`src/rtl/cpu_pkg.sv`:
```
// Shared decode-stage definitions: default register-file geometry and the soft-clear state type.
package cpu_pkg;

  localparam int DATA_W_DEF = 32;
  localparam int DEPTH_DEF  = 32;

  typedef enum logic {
    RF_IDLE,
    RF_CLEAR
  } rf_state_t;

  function automatic int addr_w(input int depth);
    return $clog2(depth);
  endfunction

endpackage

```
`src/rtl/reg_file_sb_read_port.sv`:
```
// One register-file read port: array mux plus the zero-register, write-bypass and stall logic.
module rf_read_port
  import cpu_pkg::*;
#(
  parameter int DATA_W    = DATA_W_DEF,
  parameter int DEPTH     = DEPTH_DEF,
  parameter bit ZERO_REG  = 1'b1,
  parameter bit WR_BYPASS = 1'b1,
  localparam int ADDR_W   = addr_w(DEPTH)
) (
  input  logic [ADDR_W-1:0]            addr,
  input  logic [DEPTH-1:0][DATA_W-1:0] regs,
  input  logic [DEPTH-1:0]             busy_vec,
  input  logic                         ready,
  input  logic                         write_enable,
  input  logic [ADDR_W-1:0]            rd,
  input  logic [DATA_W-1:0]            write_data,
  output logic [DATA_W-1:0]            data,
  output logic                         busy
);

  logic is_zero;
  logic bypass;

  assign is_zero = ZERO_REG && (addr == '0);

  // Forwarding only happens while IDLE, so a clear in progress always exposes raw storage.
  assign bypass = WR_BYPASS && write_enable && ready && (rd == addr) &&
                  !(ZERO_REG && (rd == '0));

  assign data = is_zero ? '0 : (bypass ? write_data : regs[addr]);
  assign busy = !ready ? 1'b1 : (bypass ? 1'b0 : busy_vec[addr]);

endmodule

```
`src/rtl/reg_file_sb.sv`:
```
// Multi-read-port register file with per-register busy scoreboard and a sequential soft-clear engine.
module reg_file_sb
  import cpu_pkg::*;
#(
  parameter int DATA_W    = DATA_W_DEF,
  parameter int DEPTH     = DEPTH_DEF,
  parameter int NUM_RD    = 2,
  parameter bit ZERO_REG  = 1'b1,
  parameter bit WR_BYPASS = 1'b1,
  localparam int ADDR_W   = addr_w(DEPTH)
) (
  input  logic                     clk,
  input  logic                     rst,
  input  logic [NUM_RD*ADDR_W-1:0] rs_addr,
  output logic [NUM_RD*DATA_W-1:0] rs_data,
  output logic [NUM_RD-1:0]        rs_busy,
  input  logic                     write_enable,
  input  logic [ADDR_W-1:0]        rd,
  input  logic [DATA_W-1:0]        write_data,
  input  logic                     issue_valid,
  input  logic [ADDR_W-1:0]        issue_rd,
  input  logic                     clear_req,
  output logic                     ready
);

  logic [DEPTH-1:0][DATA_W-1:0] regs;
  logic [DEPTH-1:0]             busy;
  rf_state_t                    state;
  logic [ADDR_W-1:0]            cnt;
  logic                         wr_ok;
  logic                         iss_ok;

  assign wr_ok  = write_enable && ready && !(ZERO_REG && (rd == '0));
  assign iss_ok = issue_valid && ready && !(ZERO_REG && (issue_rd == '0));

  // Issue is applied after writeback so a new producer to the same index leaves it busy.
  always_ff @(posedge clk or negedge rst) begin
    if (!rst) begin
      regs  <= '0;
      busy  <= '0;
      state <= RF_IDLE;
      cnt   <= '0;
      ready <= 1'b1;
    end else begin
      case (state)
        RF_IDLE: begin
          if (wr_ok) begin
            regs[rd] <= write_data;
            busy[rd] <= 1'b0;
          end
          if (iss_ok) busy[issue_rd] <= 1'b1;
          if (clear_req) begin
            state <= RF_CLEAR;
            ready <= 1'b0;
          end
        end
        RF_CLEAR: begin
          regs[cnt] <= '0;
          busy[cnt] <= 1'b0;
          if (cnt == ADDR_W'(DEPTH - 1)) begin
            cnt   <= '0;
            state <= RF_IDLE;
            ready <= 1'b1;
          end else begin
            cnt <= cnt + 1'b1;
          end
        end
        default: begin
          state <= RF_IDLE;
          ready <= 1'b1;
          cnt   <= '0;
        end
      endcase
    end
  end

  for (genvar i = 0; i < NUM_RD; i++) begin : g_rd
    rf_read_port #(
      .DATA_W   (DATA_W),
      .DEPTH    (DEPTH),
      .ZERO_REG (ZERO_REG),
      .WR_BYPASS(WR_BYPASS)
    ) u_port (
      .addr        (rs_addr[i*ADDR_W +: ADDR_W]),
      .regs        (regs),
      .busy_vec    (busy),
      .ready       (ready),
      .write_enable(write_enable),
      .rd          (rd),
      .write_data  (write_data),
      .data        (rs_data[i*DATA_W +: DATA_W]),
      .busy        (rs_busy[i])
    );
  end

endmodule

```
`config.mk`:
```
export PLATFORM = asap7
export DESIGN_NAME = reg_file_sb
export DESIGN_NICKNAME = d
export VERILOG_FILES = /design/src/rtl/cpu_pkg.sv /design/src/rtl/reg_file_sb_read_port.sv /design/src/rtl/reg_file_sb.sv
export SDC_FILE = /design/constraint.sdc
export NUM_CORES = 2
export LEC_CHECK = 0
export ABC_AREA = 0
export BUFFER_PORTS_ARGS = -buffer_cell BUFx4_ASAP7_75t_R
export CELL_PAD_IN_SITES_DETAIL_PLACEMENT = 1
export CELL_PAD_IN_SITES_GLOBAL_PLACEMENT = 1
export CORE_AREA = 1 1 39.8 47.8
export CORNER = TC
export DETAILED_ROUTE_END_ITERATION = 16
export DIE_AREA = 0 0 40.8 48.8
export GPL_ROUTABILITY_DRIVEN = 0
export GPL_TIMING_DRIVEN = 0
export PLACE_DENSITY = 0.94
export SYNTH_ARGS = -nofsm -noshare
export SYNTH_HDL_FRONTEND = slang
export SYNTH_HIERARCHICAL = 1
export SYNTH_MINIMUM_KEEP_SIZE = 0
export SYNTH_SLANG_ARGS = --single-unit
export TNS_END_PERCENT = 10
```
`constraint.sdc`:
```
# times in ps, capacitances in fF
create_clock -name clk -period 950 [get_ports clk]
set_clock_uncertainty 10 [all_clocks]
set_input_delay 190 -clock clk [delete_from_list [all_inputs] [get_ports clk]]
set_output_delay 190 -clock clk [all_outputs]
set_load 3 [all_outputs]
```
Yosys cells after proc, flatten, opt, wreduce, memory -nomap -nowiden
Cells that the tools add are included.
Storage, ports and cells
  register bits after elaboration: 1063
  output and inout port bits: 67
  logic and storage cells: 117
Cells by class
  reduce and logical (&&, ||, !) cells: 18
  equal/unequal tests: 6
  mux-type cells: 40
  bitwise logic cells: 8
  $lt $le $gt $ge: 8
  $add $sub $neg: 1
Operators with widths (count)
  1024-bit case mux with 2 select lines: 1
  1024-bit bitwise AND: 1
  1024-bit bitwise mux: 1
  1024-bit 2-to-1 mux: 1
  1024-bit inverter: 1
  32-bit 2-to-1 mux: 11
  32-bit binary-select mux with 5-bit select: 2
  32-bit demux with 5-bit select: 2
  32-bit bitwise AND: 2
  32-bit inverter: 2
  32-bit case mux with 2 select lines: 1
  32-bit bitwise OR: 1
  5-bit by 6-bit less-than comparator with 1-bit output (second input constant): 5
  5-bit logical NOT: 4
  1-bit demux with 5-bit select: 3
  5-bit by 1-bit >= comparator with 1-bit output (second input constant): 3
  1-bit 2-to-1 mux: 13
  1-bit logical AND: 11
  1-bit binary-select mux with 5-bit select: 2
  5-bit == test: 2
  5-bit by 1-bit adder with 5-bit output (second input constant): 1
  5-bit == test (second input constant): 1
  5-bit 2-to-1 mux: 1
  2-bit != test (second input constant): 2
  other kinds (5): 7

Depth between registers and ports, before layout
  depth after elaboration: 11
  depth in mapped cells: 10
  gate-level depth less buffers: 7

Modules after synthesis
The synthesis kept the hierarchy.
Modules (own cells, without submodules)
  reg_file_sb: cells each 3756, area an instance 628.762 µm², times used 1
  rf_read_port: cells each 1952, area an instance 179.013 µm², times used 2

Worst setup path after synthesis
Ideal clock, no wire load.
  path kind: in2out
  start point: input rs_addr[4]
  end point: output rs_data[16]
  buffers on the path: 2
  stages on the path: 7
  arrival time: 439.6 ps
  slack: 310.4 ps
  cells stage by stage: BUFx2 > OR5x1 > OA211x2 > NAND3x2 > AND2x4 > BUFx6f > AO32x1
On the way
  cells in the longest elaborated chain, start to end: 5
Ends and longest elaborated chain
  from (decl): RTL line reg_file_sb.sv:14  | input logic [NUM_RD*ADDR_W-1:0] rs_addr,
  parallel branches: the longest is 4 deep, another holds 32-bit binary-select mux with 5-bit select
  32-bit 2-to-1 mux (*): RTL line reg_file_sb_read_port.sv:31  | assign data = is_zero ? '0 : (bypass ? write_data : regs[addr]);
  to (decl): RTL line reg_file_sb.sv:15  | output logic [NUM_RD*DATA_W-1:0] rs_data,
Mark *: on every way between the ends. The select of a mux whose other input is x is not followed.

Worst setup path in the final report
  start point: input rs_addr[5]
  end point: output rs_data[37]
Same word-level chain as after synthesis.

==> results.sh <==
export IMPL_grt_max_degree=112
export IMPL_hold_start="regs[31]$_DFFE_PN0P_"
export IMPL_grt_first_pass_wirelength_mm=66.68
export IMPL_swShare_pct=39.12
export IMPL_die_h_um=48.80
export IMPL_yosys_top_cells_count="INVx1, DFFASRHQNx1, AO32x1"
export IMPL_synth_area_leaders="DFFASRHQNx1, AO32x1, INVx1"
export IMPL_power_frac_comb_pct=32.4
export IMPL_post_synth_top_area_cell="DFFASRHQNx1"
export IMPL_crit_arrival_ps=674
export IMPL_fin_area_um2=1094
export IMPL_drc=0
export IMPL_numCtsBuffers=56
export IMPL_num_vias=101700
export IMPL_crit_required_ps=750
export IMPL_slowest_delay_ps=69
export IMPL_io_pins=124
export IMPL_criticalPathCategory="primary input to primary output"
export IMPL_finalMaxSlewViolations=127
export IMPL_die_width_um=40.80
export IMPL_min_period_over_period_pct=92.01
export IMPL_cp_slowest_cell="BUFx2"
export IMPL_multi_input_area_um2=457.4
export IMPL_yosysWarnings=34
export IMPL_area_delta_synth_final_pct=10.84
export IMPL_synthArstFlopShare_pct=100.0
export IMPL_crit_buf_inv=6
export IMPL_synthCells=7660
export IMPL_wl_mm=52.40
export IMPL_fin_nets=8966
export IMPL_syn_area_um2=986.8
export IMPL_instances_no_fill=9385
export IMPL_drive_above_1_share_pct=30.53
export IMPL_cp_start_kind="primary input"
export IMPL_port_buffer_count=117
export IMPL_path_cells="BUFx6f > INVx2 > BUFx2 > BUFx2 > BUFx2 > OA211x2 > OR4x1 > OA21x2 > AOI21x1 > BUFx4"
export IMPL_dr_wl_m4_mm=11.83
export IMPL_first_pass_iters=9
export IMPL_ant_nets=0
export IMPL_pre_cts_ws_ps=126.1
export IMPL_row_count=173
export IMPL_routed_wl_m3_mm=20.56
export IMPL_p_int_mw=1.875
export IMPL_drt_iter0_drc=4793
export IMPL_clk_pin_slew_ps=23
export IMPL_cap_violations=0
export IMPL_fmax_ghz=1.144
export IMPL_clkLatencyLatePin_ps=104
export IMPL_dp_cells=9282
export IMPL_hold_viol=0
export IMPL_cts_max_level=2
export IMPL_ctsResizeCount=0
export IMPL_ys_types=48
export IMPL_wl_m2_mm=9.895
export IMPL_synth_seq_cells=1063
export IMPL_min_path_type="flop to flop"
export IMPL_n_antenna_cell=0
export IMPL_p_per_area_nw_per_um2=2817
export IMPL_cts_tree="done"
export IMPL_tightest_slew_ps=374.4
export IMPL_finalSetupViolCount=0
export IMPL_start_util_pct=54.49
export IMPL_grt_pass1_vias=83800
export IMPL_area_sequential_um2=403.0
export IMPL_routed_via_density=10.84
export IMPL_core_area_um2=1811
export IMPL_wl_per_cell_um=5.583
export IMPL_cpMostUsedCell="BUFx2"
export IMPL_yosysMostFrequentCell="INVx1"
export IMPL_clkPwrFrac_pct=38.3
export IMPL_dpl_cell_area_um2=1062
export IMPL_root_buffer="BUFx16f"
export IMPL_cts_hold_buf=0
export IMPL_r2r_start="ready$_DFFE_PN1P_"
export IMPL_dpl_hpwl_mm=39.68
export IMPL_tns_ps=0
export IMPL_period_needed_ps=874.1
export IMPL_p_leak_nw=861.4
export IMPL_p_seq_share_pct=29.3
export IMPL_seq_area_frac_synth_pct=40.84
export IMPL_irDropWorstVdd_uv=1874
export IMPL_slew_limit_headroom_pct=-17.01
export IMPL_violations="slew limit"
export IMPL_fin_ws_ps=75.93
export IMPL_synth_flop_cell="DFFASRHQNx1"
export IMPL_syn_area_per_cell_um2=0.1288
export IMPL_crit_path_start="rs_addr[5]"
export IMPL_cts_sinks=1063
export IMPL_routed_top_layer="M7"
export IMPL_critPathTopFamily="buffers and inverters"
export IMPL_rsz0062_at_grt="false"
export IMPL_p_switching_mw=1.205
export IMPL_synth_top_area_share_pct=40.84
export IMPL_outcome="complete, but fails checks"
export IMPL_grt_overflow_total=0
export IMPL_grt_usage_pct=30.16
export IMPL_postCtsSetupBuffers=0
export IMPL_fillCellCount=13430
export IMPL_rrSetupSlack_ps=556
export IMPL_cts_buffer_depth=3
export IMPL_die_area_um2=1991
export IMPL_setup_worst_path_end_class="primary output"
export IMPL_path_max_fanout=10
export IMPL_finalHoldWorstSlack_ps=49.13
[power groups by stage]
stage | Combinational [mW] | Clock (mW) | Sequential (mW)
5_1_grt | 0.974 | 1.19 | 0.906
3_5_place_dp | 0.923 | 0 | 0.924
4_1_cts | 0.928 | 1.16 | 0.905
2_1_floorplan | 0.627 | 0 | 0.920
3_3_place_gp | 0.900 | 0 | 0.924
6_report | 0.999 | 1.18 | 0.903
[path summary, 6_finish.rpt]
| kind | endpoint | cells past startpoint |
|---|---|---|
| max in group asynchronous | regs[124]$_DFFE_PN0P_ | 6 |
| worst max-delay path | rs_data[37] | 10 |
| worst min register to register | regs[31]$_DFFE_PN0P_ | 1 |
| worst max register to register | regs[686]$_DFFE_PN0P_ | 6 |
| min in group asynchronous | regs[937]$_DFFE_PN0P_ | 1 |
| worst min-delay path | regs[31]$_DFFE_PN0P_ | 1 |
[layout make-up]
type                            count  area share (%)
Clock inverter                     18          0.1866
Multi-Input combinational cell   4314           41.82
Sequential cell                  1063           36.84
Clock buffer                       83           2.610
Tap cell                          433           1.154
Tie cell                         1063           4.251
Inverter                         1466           5.872
Timing Repair Buffer              129           1.584
Buffer                            816           5.683
[per-layer routing]
layer,track usage [%],vias to the layer above
M1,-,28200
M2,49.46,50790
M3,51.67,16380
M4,21.43,5157
M5,28.53,1042
M6,1.665,175
M7,1.118,-
[sequential cells by signal, summed over array words and instances (netlist names)]
register and cells:
busy 32, cnt 5, regs 1024, ready 1, state 1
[per-stage QoR]
| step | utilization (%) | power [mW] |
|---|---|---|
| after floorplan | - | 1.547 |
| after global placement | 58.41 | 1.824 |
| after detailed placement | 58.66 | 1.848 |
| after CTS | 60.35 | 2.988 |
| after global routing | 60.39 | 3.073 |
| final | 60.39 | 3.081 |
[worst reg2reg max path, delay by kind of cell (launching register included)]
family / cells / stage delay [ps]
buffers and inverters: 3 / 124
and+or+nand+nor: 2 / 115
AOI/OAI and AO/OA: 1 / 41
DFF: 1 / 77
[cells in the final DEF, fill, tap and decap left out, types with 10 or more instances in the layout]
cell type and count:
OR4x1 34, AO22x1 214, NAND2x1 439, AOI211x1 10
BUFx24 64, OA211x2 434, AO31x2 32, AO22x2 102
OR3x1 162, OA21x2 265, DFFASRHQNx1 1063, XNOR2x2 11
AO222x2 14, TIEHIx1 1063, OA33x2 52, AO211x2 10
BUFx8 11, OAI21x1 30, AOI21x1 13, BUFx6f 23
AO221x1 22, AO33x2 16, AOI22x1 39, AOI221x1 12
INVx3 13, OA31x2 10, NOR2x1 52, OR2x2 25
AO21x1 656, BUFx4 116, AND3x1 97, BUFx3 62
AND2x2 677, INVx1 1460, AO32x1 821, BUFx2 735
AND4x1 18, AO32x2 16
[logic make-up after synthesis]
family / synth area share [%]
AOI/OAI and AO/OA: 32.29
buffers and inverters: 12.81
and+or+nand+nor: 13.86
DFF: 40.84
xor gates and xnor gates: 0.1950
other: 0.004433
No activity file was read; power rests on OpenSTA's default activity.
